File: config.mk
export PLATFORM = asap7
export DESIGN_NAME = pll_reset_seq
export DESIGN_NICKNAME = d
export VERILOG_FILES = /design/src/rtl/pll_reset_seq.sv
export SDC_FILE = /design/constraint.sdc
export NUM_CORES = 1
export LEC_CHECK = 0
export ABC_AREA = 1
export BUFFER_PORTS_ARGS = -buffer_cell BUFx4_ASAP7_75t_R
export CORE_MARGIN = 0.5
export CORE_UTILIZATION = 50
export CORNER = TC
export CTS_CLUSTER_DIAMETER = 10
export DETAILED_ROUTE_END_ITERATION = 10
export GPL_ROUTABILITY_DRIVEN = 0
export PLACE_DENSITY = 0.71
export SYNTH_ARGS = -nofsm -noshare
export SYNTH_HDL_FRONTEND = slang
export SYNTH_SLANG_ARGS = --single-unit
File: constraint.sdc
# times in ps, capacitances in fF
create_clock -name clk -period 670 [get_ports clk]
set_input_delay 0 -clock clk [delete_from_list [all_inputs] [get_ports clk]]
set_output_delay 0 -clock clk [all_outputs]
set_load 2 [all_outputs]
File: src/rtl/pll_reset_seq.sv
`default_nettype none
// ============================================================================
// Module   : pll_reset_seq
// Brief    : Core reset sequencer driven by PLL lock. Synchronizes the lock
//            indication, requires a stable-lock window and a hold period
//            before releasing reset, re-asserts reset on lock loss and keeps
//            sticky loss diagnostics.
// Revision : 1.0 - initial release
// ============================================================================
module pll_reset_seq #(
  parameter int SYNC_STAGES        = 2,
  parameter int LOCK_STABLE_CYCLES = 1024,
  parameter int RESET_HOLD_CYCLES  = 16
) (
  input  logic       clk,
  input  logic       resetn,
  input  logic       pll_lock,
  output logic       rst_n_out,
  output logic       lock_lost,
  output logic [7:0] relock_count,
  output logic [1:0] state_o
);

  // One counter serves both the stable window and the hold period, so it is
  // sized for whichever of the two is longer.
  localparam int c_CNT_MAX = (LOCK_STABLE_CYCLES > RESET_HOLD_CYCLES) ?
                             LOCK_STABLE_CYCLES : RESET_HOLD_CYCLES;
  localparam int c_CNT_W   = $clog2(c_CNT_MAX + 1);

  localparam logic [c_CNT_W-1:0] c_STABLE_LAST = c_CNT_W'(LOCK_STABLE_CYCLES - 1);
  localparam logic [c_CNT_W-1:0] c_HOLD_LAST   = c_CNT_W'(RESET_HOLD_CYCLES - 1);
  localparam logic [c_CNT_W-1:0] c_CNT_ONE     = c_CNT_W'(1);
  localparam logic [c_CNT_W-1:0] c_CNT_ZERO    = '0;

  typedef enum logic [1:0] {
    ST_WAIT_LOCK = 2'd0,
    ST_STABLE    = 2'd1,
    ST_HOLD      = 2'd2,
    ST_RUN       = 2'd3
  } state_t;

  logic [SYNC_STAGES-1:0] r_sync;
  logic                   w_lock_s;
  state_t                 r_state;
  state_t                 w_next_state;
  logic [c_CNT_W-1:0]     r_cnt;
  logic [c_CNT_W-1:0]     w_next_cnt;
  logic                   w_loss_in_run;

  // Synchronizer chain for the asynchronous lock input; bit 0 samples pll_lock.
  always_ff @(posedge clk or negedge resetn) begin
    if (!resetn) begin
      r_sync <= '0;
    end else begin
      r_sync <= {r_sync[SYNC_STAGES-2:0], pll_lock};
    end
  end

  assign w_lock_s = r_sync[SYNC_STAGES-1];

  // Next-state and counter decode; a lock drop always takes priority over
  // advancing, and the counter restarts from zero on every state change.
  always_comb begin
    w_next_state = r_state;
    w_next_cnt   = c_CNT_ZERO;
    case (r_state)
      ST_WAIT_LOCK: begin
        if (w_lock_s) begin
          w_next_state = ST_STABLE;
        end
      end
      ST_STABLE: begin
        if (!w_lock_s) begin
          w_next_state = ST_WAIT_LOCK;
        end else if (r_cnt == c_STABLE_LAST) begin
          w_next_state = ST_HOLD;
        end else begin
          w_next_cnt = r_cnt + c_CNT_ONE;
        end
      end
      ST_HOLD: begin
        if (!w_lock_s) begin
          w_next_state = ST_WAIT_LOCK;
        end else if (r_cnt == c_HOLD_LAST) begin
          w_next_state = ST_RUN;
        end else begin
          w_next_cnt = r_cnt + c_CNT_ONE;
        end
      end
      ST_RUN: begin
        if (!w_lock_s) begin
          w_next_state = ST_WAIT_LOCK;
        end
      end
      default: begin
        w_next_state = ST_WAIT_LOCK;
      end
    endcase
  end

  // Only a loss seen while running counts as a diagnostic event.
  assign w_loss_in_run = (r_state == ST_RUN) && !w_lock_s;

  // State, counter and the core reset; the reset output is decoded from the
  // next state so it moves on the same edge as the state register.
  always_ff @(posedge clk or negedge resetn) begin
    if (!resetn) begin
      r_state   <= ST_WAIT_LOCK;
      r_cnt     <= c_CNT_ZERO;
      rst_n_out <= 1'b0;
    end else begin
      r_state   <= w_next_state;
      r_cnt     <= w_next_cnt;
      rst_n_out <= (w_next_state == ST_RUN);
    end
  end

  // Sticky loss flag and saturating loss counter, cleared only by resetn.
  always_ff @(posedge clk or negedge resetn) begin
    if (!resetn) begin
      lock_lost    <= 1'b0;
      relock_count <= 8'd0;
    end else if (w_loss_in_run) begin
      lock_lost <= 1'b1;
      if (relock_count != 8'hFF) begin
        relock_count <= relock_count + 8'd1;
      end
    end
  end

  assign state_o = r_state;

endmodule
`default_nettype wire
Yosys cells after proc, flatten, opt, wreduce, memory -nomap -nowiden --
Index checks and enable logic that the tools add are counted.
Storage, ports and cells: output and inout port bits 12, register bits 25, input bits 3, logic and storage cells 31
Operators by class: add/subtract/negate cells 2, reduce and logical (&&, ||, !) cells 4, muxes and demuxes 12, equal/unequal tests 7
Operators with widths (number):
- $mux W11 | 4
- $pmux W11 S2 | 1
- $mux W2 | 6
- $add A11 B1 Y11 const B | 1
- $eq A11 B10 Y1 const B | 1
- $eq A11 B4 Y1 const B | 1
- $add A8 B1 Y8 const B | 1
- $ne A8 B8 Y1 const B | 1
- $pmux W2 S4 | 1
- $eq A2 B2 Y1 const B | 3
- $eq A2 B1 Y1 const B | 1
- $logic_not A2 Y1 | 1
- $reduce_and A2 Y1 | 1
- $logic_and A1 B1 Y1 | 1
- $logic_not A1 Y1 | 1

Depth between registers and ports, before layout --
Gate-level depths: netlist of run 1.
depth in word-level cells 5, mapped depth 7

Least setup slack after synthesis of run 1 --
No wires, ideal clock.
kind register to register, start point reg r_cnt[0], end point reg r_cnt[0], path buffers 0, arrival time 212.9 ps, cell stages (with the launch flop) 7, library setup time 28.4 ps, clock period less this slack 241.3 ps, path slack 428.7 ps, required time 641.6 ps, path through DFFASRHQNx1 -> NOR2x2 -> NAND2x1 -> NOR2x1 -> AOI21x1 -> AOI21x1 -> NOR2x1
Between the ends: word-level cells in the longest chain between the ends 4, elaborated cells between the ends (all ways) 8
Ends and longest elaborated chain:
- from (decl) | line 46 | logic [c_CNT_W-1:0] r_cnt;
- from (signal assigned) | line 109 | r_cnt <= c_CNT_ZERO;
- from (signal assigned) | line 113 | r_cnt <= w_next_cnt;
- $add A11 B1 Y11 (tied with other cells) | line 78, 87
- $mux W11 (on tied branches) | line 84, 75
- $mux W11 (on tied branches) | line 82, 73
- $pmux W11 S2 (*) | line 66 | case (r_state)
- via w_next_cnt[0] | line 47 | logic [c_CNT_W-1:0] w_next_cnt;
The timed path passes the listed nets; every way through them passes the cells marked *. A chain may end at the register's enable or synchronous reset.

Worst setup path in the final report of run 1 --
start point reg r_cnt[0], end point reg r_cnt[4]
The elaborated chain is that of the path after synthesis.

==> out/metrics.csv, run 1 <==
stage,metric,value,unit
critical_path,Worst EP arrival,291,ps
pwr,Power Density,2330,nW/um^2
hold_path,Hold Crit Class,in2async,
cells_and_area,Fillers,208,
routing,via count,1206,
cells_and_area,Storage cell area,9.48,um^2
floorplan,die area,54.2,um^2
pwr,Lkg Pwr,0.0176,uW
pwr,Total Power,58.2,uW
routing,WL/cell,1.21,um
run_status,status,finished clean,
place,Port Buf Inserts,14,
synthesis,Post-Synthesis Cells,135,
critical_path,FF-to-FF setup slack,413,ps
critical_path,R2R depth,6,
floorplan,# IOs,15,
clock_tree,Clock Sinks,25,
clock_tree,clk buf depth,2,
grt,grt ovf,0,
cells_and_area,footprint of the multi-input gates,9.67,um^2
place,DP Worst Slack,413,ps
clock_tree,TritonCTS buffer count,3,
timing,clk_skew,4.94,ps
grt,GRT Util Overall,7.29,%
job,Max Cap Violations,0,
floorplan,Die Span X,7.36,um
routing,Initial DRC Count,10,
critical_path,FF-to-FF Start,r_cnt[0],
timing,final hold violations,0,
timing,Fin Setup TNS,0,ps
cells_and_area,diode count,0,
routing,DR pass1 iterations,2,
cells_and_area,Final Cell Area,25.0,um^2
timing,Relative slew margins,65.8,%
grt,largest net degree at the start of global routing,26,
clock_tree,CTS root buf,BUFx2,
floorplan,core area,39.2,um^2
floorplan,initial core utilization,51.6,%
clock_tree,clk slew on worst S/H paths,42,ps
critical_path,RR Endpoint,r_cnt[4],
routing,ANT nets after route,0,
critical_path,Setup Crit Path Kind,reg2reg,
synthesis,synthesized flop and latch total,25,
cells_and_area,fraction of layout cells with a size suffix above 1,29.3,%
clock_tree,CTS tree,done,
cells_and_area,Final #Nets,188,
floorplan,Die Span Y,7.36,um
critical_path,CP endpoint kind,flip-flop,
synthesis,sequential share of the synthesized area,46.8,%
routing,Remaining DRCs,0,
synthesis,synth top area cells,"DFFASRHQNx1 47%, NOR2x1 9.9%, XOR2x2 7.9%, AOI21x1 5.2%, NAND2x1 4.8%",
timing,Max Fclk,3900,MHz
timing,Final setup viols,0,
critical_path,CP Launch Type,flip-flop,
timing,Final Cycle Share,38.3,%
synthesis,Synth area leader,DFFASRHQNx1,
synthesis,Yosys warning count,1,
clock_tree,clock latency on the worst-skew pair,50,ps
floorplan,Placement Rows,23,
synthesis,post-synth top area share,46.8,%
cells_and_area,area growth from synthesis to layout,23.5,%
place,dpl cell area,24.1,um^2
synthesis,syn avg cell area,0.150,um^2
timing,RSZ-0062 raised after global routing,no,
synthesis,Synth Cell Area,20.3,um^2
synthesis,Synth cell types,22,
timing,Worst Slack Setup Final,413,ps
routing,WL final,278,um
timing,Final min period,257,ps
grt,first-pass GRT wire length,473,um
clock_tree,H-tree Lvls,1,
place,DP HPWL,218,um
routing,Vias per Instance,5.24,
grt,vias in the first global route,1105,
pwr,VDD IR-drop max,913,uV
timing,Worst Tran Pin Value,109,ps
critical_path,CP max FO,8,
clock_tree,Post-CTS Repair Setup Buffers,0,
timing,max-slew violations,0,
cells_and_area,most frequent cells in the layout,"25 x DFFASRHQNx1, 25 x TIEHIx1, 23 x NOR2x1",
critical_path,Worst Path Required,704,ps
==> flip-flops by register name (all words and copies together), names as in the netlist <==
register / cells
state_o: 2
r_sync: 2
lock_lost: 1
relock_count: 8
r_cnt: 11
rst_n_out: 1
==> layout make-up <==
cell class                 count  share of cell area, %
tie                           25                   4.37
timing repair buffer          21                   7.76
sequential                    25                   37.9
multi-input combinational     86                   38.7
tap                           46                   5.36
inverter                      23                   4.26
clock buffer                   4                   1.69
==> critical path, stage by stage, from the launching register on <==
cell and delay [ps]:
DFFASRHQNx1 83, NOR2x2 29, NAND2x1 30, NOR2x1 21, AOI21x1 20, AOI21x1 35
NOR2x1 20
==> cell families after synthesis <==
kind of cell	count (synthesis)	share of synthesized area [%]
and+or+nand+nor	58	28.9
AOI/OAI and AO/OA	15	8.57
buffers and inverters	23	5.26
DFF	25	46.8
other	1	0.216
xor gates and xnor gates	13	10.3
==> repair_timing <==
action,4_1_cts,5_1_grt
hold buffers,7,0
setup endpoints to repair,0,0
endpoints found under the hold margin,26,0
resized for setup,0,0
==> how the worst max path moves through the flow <==
stage / startpoint / slack (ps) / end / cells after the start
finish: r_cnt[0] / 413 / r_cnt[4] / 6
detailed placement: r_cnt[0] / 413 / r_cnt[7] / 6
CTS: r_cnt[0] / 413 / r_cnt[4] / 6
floorplan: r_cnt[0] / 429 / r_cnt[0] / 6
global route: r_cnt[0] / 403 / r_cnt[1] / 6
global placement: r_cnt[0] / 416 / r_cnt[0] / 6
==> through the flow <==
step | utilization (%) | hold slack (ps) | cells
floorplan | - | -21.2 | 159
global placement | 61.4 | 12.6 | 219
detailed placement | 61.4 | 12.7 | 219
CTS | 63.7 | 10.1 | 230
global route | 63.7 | 12.2 | 230
finish | 63.7 | 11.0 | 230
==> cells in the mapped netlist <==
cell type,instances
NOR2x2,2
NAND2x1,11
TIEHIx1,1
OR3x2,1
OAI21x1,2
XNOR2x2,3
AO21x1,2
XOR2x2,10
INVx2,4
OR2x2,2
AND2x2,5
AOI211x1,1
OA21x2,1
OR3x1,2
NAND3x2,1
NAND3x1,2
NOR3x1,4
AOI21x1,9
AND3x1,5
INVx1,19
NOR2x1,23
DFFASRHQNx1,25
==> power by group <==
part	internal [uW]	total [uW]	leakage [uW]	switching [uW]
sequential	26.0	27.0	0.00363	1.06
combinational	2.57	7.23	0.0135	4.65
clock	10.9	23.9	0.000512	13.0
total	39.4	58.2	0.0176	18.7
==> layer usage <==
metal	vias to the layer above	share of wire, %	GRT usage, %	wire, um
M3	28	48	13.1	134
M2	680	44	17.9	123
M6	0	0	0	0
M4	15	3.2	1.95	9
M7	-	0	0	0
M1	483	-	-	-
M5	0	4.0	3.28	11
(Power assumes the default switching activity.)
==> inputs of run 2 (changes only) <==
- ABC_AREA: 1 -> 0
- PLACE_DENSITY: 0.71 -> 0.74
- clock period: 670 -> 205 ps (I/O delays scaled with it)
==> out/metrics.csv, run 2 <==
stage,metric,value,unit,change
cells_and_area,Storage cell area,9.48,um^2,unchanged
clock_tree,clock latency on the worst-skew pair,49,ps,about the same
critical_path,CP Launch Type,flip-flop,,
cells_and_area,max FFs per register,11,,unchanged
floorplan,# IOs,15,,unchanged
timing,Final Cycle Share,121,%,+82 points
cells_and_area,most frequent cells in the layout,"37 x BUFx3, 25 x DFFASRHQNx1, 25 x TIEHIx1",,
grt,GRT Util Overall,8.16,%,+0.88 points
pwr,VDD IR-drop max,3070,uV,+240%
clock_tree,TritonCTS buffer count,3,,unchanged
floorplan,initial core utilization,52.1,%,+0.45 points
synthesis,post-synthesis simple-gate area fraction,24.3,%,-4.6 points
synthesis,Synth area leader,DFFASRHQNx1,,
timing,clk_skew,4.36,ps,-0.585 ps
floorplan,Die Span Y,7.12,um,-3.4%
synthesis,synthesized flop and latch total,25,,unchanged
synthesis,Compound-Gate Fraction of Synth Area,12.6,%,+4.1 points
cells_and_area,most flop-heavy register,r_cnt,,
critical_path,CP endpoint kind,flip-flop,,
floorplan,Placement Rows,22,,-4.3%
routing,WL/cell,1.23,um,+1.4%
hold_path,Hold Crit Class,in2async,,
routing,via count,1340,,+11%
run_status,failing checks,setup timing,,
floorplan,core area,35.9,um^2,-8.4%
synthesis,Post-Synthesis Cells,120,,-11%
clock_tree,H-tree Lvls,1,,unchanged
synthesis,xor/xnor cell area share of the yosys netlist,6.00,%,-4.3 points
timing,Worst Slack Setup Final,-42.3,ps,-456 ps
synthesis,sequential share of the synthesized area,50.7,%,+3.9 points
place,DP Worst Slack,-41.0,ps,-454 ps
floorplan,Die Span X,7.12,um,-3.4%
routing,DR pass1 iterations,2,,unchanged
place,DP HPWL,241,um,+10%
synthesis,list of most frequent post-synthesis cells,"25 x DFFASRHQNx1, 18 x INVx1, 8 x NAND2x1, 8 x OR3x1, 7 x OAI21x1",,
place,dpl cells,230,,+5.0%
critical_path,Worst EP arrival,285,ps,-5 ps
clock_tree,clk slew on worst S/H paths,40,ps,-2 ps
pwr,switching share of power,33.1,%,+0.89 points
clock_tree,Clock Sinks,25,,unchanged
pwr,Power Density,6940,nW/um^2,+200%
cells_and_area,diode count,0,,unchanged
synthesis,top_reg_cell synth,DFFASRHQNx1,,
timing,Max Fclk,4040,MHz,+3.7%
timing,Relative slew margins,66.4,%,+0.58 points
synthesis,syn avg cell area,0.156,um^2,+3.9%
cells_and_area,Final #Nets,208,,+11%
timing,max-slew violations,0,,unchanged
timing,Worst Tran Pin Value,107,ps,-1.86 ps
cells_and_area,Final Cell Area,26.6,um^2,+6.4%
timing,RSZ-0062 raised after global routing,yes,,
grt,first-pass GRT wire length,516,um,+9.1%
synthesis,largest family of logic cells by synthesized area,simple AND/OR/NAND/NOR gates,,
synthesis,"count leader, synth",DFFASRHQNx1,,
synthesis,post-synth top area share,50.7,%,+3.9 points
grt,grt ovf,0,,unchanged
grt,vias in the first global route,1280,,+16%
cells_and_area,footprint of the multi-input gates,8.14,um^2,-16%
cells_and_area,"most common cell after layout, fill and taps aside",BUFx3,,
routing,Remaining DRCs,0,,unchanged
routing,ANT nets after route,0,,unchanged
pwr,Total Power,185,uW,+220%
cells_and_area,area growth from synthesis to layout,42.2,%,
timing,final hold violations,0,,unchanged
pwr,Comb power frac,20.2,%,+7.8 points
synthesis,synth top area cells,"DFFASRHQNx1 51%, OAI21x1 4.4%, XOR2x2 4.3%, INVx1 4.2%, NAND2x1 3.7%",,
clock_tree,CTS tree,done,,
cells_and_area,Largest regs,"r_cnt: 11 flops, relock_count: 8 flops",,
cells_and_area,fraction of layout cells with a size suffix above 1,47.1,%,+18 points
routing,WL final,304,um,+9.4%
critical_path,R2R depth,5,,-1
timing,Final setup viols,21,,+21
floorplan,die area,50.6,um^2,-6.6%
synthesis,asr flop ratio synth,100,%,unchanged
clock_tree,clk buf depth,2,,unchanged
cells_and_area,final non-filler cell total,248,,+7.8%
synthesis,Adder-Cell Fraction of Synth Area,0,%,unchanged
pwr,clock group share of total power,32.8,%,-8.3 points
synthesis,Yosys warning count,1,,unchanged
critical_path,CP max FO,5,,-3
place,dpl cell area,25.0,um^2,+3.9%
pwr,Psw,61.1,uW,+230%
routing,Vias per Instance,5.40,,+3.0%
pwr,Lkg Pwr,0.0248,uW,+41%
pwr,Int Power,124,uW,+210%
clock_tree,CTS root buf,BUFx2,,
timing,Final min period,247,ps,-9.21 ps
critical_path,Worst Path Required,243,ps,-461 ps
grt,largest net degree at the start of global routing,26,,unchanged
cells_and_area,Fillers,178,,-14%
critical_path,Setup Crit Path Kind,reg2reg,,
job,Max Cap Violations,0,,unchanged
run_status,status,finished with violations,,
place,Port Buf Inserts,14,,unchanged
synthesis,Synth Cell Area,18.7,um^2,-7.6%
synthesis,Synth cell types,28,,+27%
pwr,sequential share of power,47.0,%,+0.5 points
routing,Initial DRC Count,27,,+17
cells_and_area,utilization after layout,74.1,%,+10 points
==> run 2: cell types whose count changed after synthesis, moves of 3 or more <==
cell	before	now
AND3x2	0	4
OA21x2	1	6
OR4x1	0	5
NOR2x1	23	2
NAND2x1	11	8
AOI21x1	9	2
AND2x4	0	4
BUFx2	0	3
INVx2	4	0
XOR2x2	10	5
NOR3x1	4	0
OAI21x1	2	7
OR3x1	2	8
==> run 2: power by group through the flow <==
stage | Sequential [uW] | Combinational, uW | Clock (uW)
final | 86.7 | 37.3 | 60.6
after global routing | 86.8 | 39.3 | 66.1
after CTS | 86.7 | 34.6 | 62.3
after detailed placement | 90.0 | 32.0 | 0
after global placement | 90.0 | 31.7 | 0
after floorplan | 90.0 | 19.9 | 0
==> run 2: timing repair <==
action                                  4_1_cts  5_1_grt
hold buffers                                  6        1
pin swaps                                     7        8
endpoints found under the setup margin       21       24
resized for setup                             1        4
endpoints found under the hold margin        26        1
setup buffers                                 2        5
==> run 2: layout make-up <==
| class | count | share of cell area (%) |
|---|---|---|
| Tie cell | 25 | 4.11 |
| Timing Repair Buffer | 60 | 20.7 |
| Inverter | 18 | 3.07 |
| Sequential cell | 25 | 35.6 |
| Tap cell | 44 | 4.82 |
| Multi-Input combinational cell | 72 | 30.6 |
| Clock buffer | 4 | 1.10 |
==> run 2: through the flow <==
stage                     hold slack (ps)  TNS (ps)
after CTS                           0.925      -562
after global routing                 11.6      -680
after detailed placement             12.6      -537
after global placement               12.6      -470
after floorplan                     -21.2      -907
final                                9.69      -583
==> run 2: critical path, cell delays in order, from the launching register on <==
cell and delay [ps]:
DFFASRHQNx1 68, OR4x1 54, BUFx3 26, OR3x1 33, XOR2x2 36, AND2x4 18
==> run 2: worst paths after layout <==
check | from | endpoint | slack, ps
worst max-delay path | r_cnt[1] | r_cnt[9] | -42
worst min-delay path | resetn | relock_count[3] | 10
worst max register to register | r_cnt[1] | r_cnt[9] | -42
worst min register to register | r_sync[0] | r_sync[1] | 46
max in group asynchronous | resetn | r_cnt[4] | 163
min in group clk | pll_lock | r_sync[0] | 19
==> run 2: metal layers <==
metal / wire [um] / share of wire, % / track usage [%]
M7: 0 / 0 / 0
M6: 0 / 0 / 0
M2: 115 / 38 / 18.0
M3: 155 / 51 / 17.0
M4: 25 / 8.2 / 1.85
M5: 8 / 2.6 / 2.96
==> run 2: cells by family after synthesis <==
group / after synthesis
other: 1
buffers and inverters: 22
flip-flops: 25
AND/OR/NAND/NOR: 45
XOR/XNOR: 7
AO/OA/AOI/OAI: 20
==> inputs of run 3 (changes only) <==
- BUFFER_PORTS_ARGS: -buffer_cell BUFx4_ASAP7_75t_R -> default
- DONT_BUFFER_PORTS: default -> 1
- PLACE_DENSITY: 0.74 -> 0.7
==> out/metrics.csv, run 3 (same netlist as run 2, synthesis figures left out) <==
stage,metric,value,unit,change
routing,length of routed M4 wiring,18,um,-28%
place,DP HPWL,246,um,+2.3%
cells_and_area,max FFs per register,11,,unchanged
place,Port Buf Inserts,0,,-14
floorplan,Placement Rows,22,,unchanged
clock_tree,TritonCTS buffer count,3,,unchanged
grt,vias in the first global route,1264,,-1.3%
floorplan,Die Span Y,7.12,um,unchanged
critical_path,CP endpoint kind,flip-flop,,
floorplan,core area,35.9,um^2,unchanged
clock_tree,clk slew on worst S/H paths,42,ps,+2 ps
routing,via count,1331,,-0.67%
grt,largest net degree at the start of global routing,26,,unchanged
routing,ANT nets after route,0,,unchanged
clock_tree,Clock Sinks,25,,unchanged
pwr,Total Power,201,uW,+8.9%
timing,final hold violations,0,,unchanged
clock_tree,CTS root buf,BUFx2,,
floorplan,# IOs,15,,unchanged
timing,final hold slack,6.19,ps,-3.51 ps
routing,Remaining DRCs,0,,unchanged
routing,M3 Wirelength,180,um,+16%
clock_tree,clock latency on the worst-skew pair,50,ps,about the same
timing,Worst Tran Pin Value,105,ps,-2.24 ps
routing,DRT M2 WL,124,um,+7.8%
timing,Max Fclk,4020,MHz,-0.49%
critical_path,CP Launch Type,flip-flop,,
critical_path,top cell family by delay on the critical path,simple AND/OR/NAND/NOR gates,,
hold_path,Hold Crit Class,in2async,,
timing,Relative slew margins,67.1,%,+0.70 points
clock_tree,H-tree Lvls,1,,unchanged
critical_path,largest stage delay on the critical path,68,ps,about the same
cells_and_area,most frequent cells in the layout,"40 x BUFx3, 25 x DFFASRHQNx1, 25 x TIEHIx1",,
clock_tree,clk buf depth,2,,unchanged
cells_and_area,"most common cell after layout, fill and taps aside",BUFx3,,
routing,WL/cell,1.39,um,+14%
timing,Final min period,249,ps,+1.22 ps
timing,Worst Slack Setup Final,-43.5,ps,-1.22 ps
grt,GRT Util Overall,8.92,%,+0.75 points
timing,clk_skew,4.54,ps,+0.186 ps
routing,Vias per Instance,5.57,,+3.1%
grt,first-pass GRT wire length,555,um,+7.6%
cells_and_area,Largest regs,"r_cnt: 11 flops, relock_count: 8 flops",,
job,Max Cap Violations,0,,unchanged
grt,grt ovf,0,,unchanged
critical_path,CP max FO,8,,+3
cells_and_area,Fillers,182,,+2.2%
critical_path,Worst Path Required,260,ps,+17 ps
timing,RSZ-0062 raised after global routing,yes,,
clock_tree,CTS tree,done,,
timing,max-slew violations,0,,unchanged
critical_path,slowest CP cell,DFFASRHQNx1,,
floorplan,initial core utilization,52.1,%,unchanged
critical_path,"Cell Chain, Critical Path",OR4x1 > OR5x1 > AO22x2 > AND2x4,,
routing,DR pass1 iterations,2,,unchanged
cells_and_area,most flop-heavy register,r_cnt,,
cells_and_area,Final #Nets,199,,-4.3%
routing,Initial DRC Count,12,,-56%
cells_and_area,area growth from synthesis to layout,36.9,%,
pwr,VDD IR-drop max,2920,uV,-4.9%
pwr,Lkg Pwr,0.0227,uW,-8.5%
routing,WL final,333,um,+9.5%
cells_and_area,diode count,0,,unchanged
critical_path,worst path bufs/invs,0,,-1
critical_path,Setup Crit Path Kind,reg2reg,,
floorplan,Die Span X,7.12,um,unchanged
run_status,failing checks,setup timing,,
floorplan,die area,50.6,um^2,unchanged
cells_and_area,fraction of layout cells with a size suffix above 1,44.1,%,-3.0 points
critical_path,Worst EP arrival,303,ps,+18 ps
timing,Final Cycle Share,121,%,+0.60 points
pwr,Power Density,7850,nW/um^2,+13%
run_status,status,finished with violations,,
timing,Final setup viols,23,,+9.5%
==> run 3: cell types whose count changed in the layout (fill, tap and decap cells not counted), sizes merged <==
cell,change
BUF,-9
==> run 3: worst paths after layout <==
path / startpoint / to / slack (ps) / depth (start not counted)
setup / recovery: r_cnt[2] / r_cnt[1] / -44 / 4
hold reg to reg: r_sync[0] / r_sync[1] / 46 / 1
hold / removal: resetn / r_cnt[7] / 6 / 4
max in group asynchronous: resetn / relock_count[4] / 169 / 4
setup reg to reg: r_cnt[2] / r_cnt[1] / -44 / 4
min in group clk: pll_lock / r_sync[0] / 10 / 5
==> run 3: repair_timing <==
action	in CTS	in global routing
pin swaps	11	12
endpoints found under the hold margin	26	0
setup buffers	7	1
endpoints found under the setup margin	21	23
gates resized for setup	0	3
hold buffers	9	0
==> run 3: layer usage <==
metal / part of all wire (%) / global-route usage, %
M7: 0 / 0
M5: 3.0 / 2.96
M2: 37 / 19.7
M3: 54 / 19.3
M6: 0 / 0
M4: 5.4 / 1.35
==> run 3: where the power goes <==
part | switching [uW] | internal, uW | total (uW)
Combinational | 19.0 | 17.2 | 36.3
Clock | 42.7 | 35.6 | 78.3
Sequential | 1.65 | 84.9 | 86.5
==> run 3: cell type report <==
type                       instances  area [um^2]  share of cell area [%]
sequential                        25         9.48                    37.0
clock buffer                       4        0.423                    1.65
timing repair buffer              51         4.45                    17.4
tap                               44         1.28                    5.01
multi-input combinational         72         8.08                    31.5
inverter                          18        0.816                    3.19
tie                               25         1.09                    4.27
==> run 3: through the flow <==
step / area (um^2) / utilization (%) / setup TNS (ps) / instances / setup WS [ps]
after floorplan: 19.9 / - / -907 / 144 / -61.2
after global placement: 23.8 / 66.2 / -553 / 218 / -40.0
after detailed placement: 23.8 / 66.2 / -609 / 218 / -43.6
after CTS: 25.5 / 70.9 / -601 / 238 / -42.8
after global routing: 25.6 / 71.3 / -734 / 239 / -48.2
final: 25.6 / 71.3 / -630 / 239 / -43.5
==> run 3: worst min-delay path, delay by kind of cell <==
family	cells	cell delay, ps
buf+inv	4	98
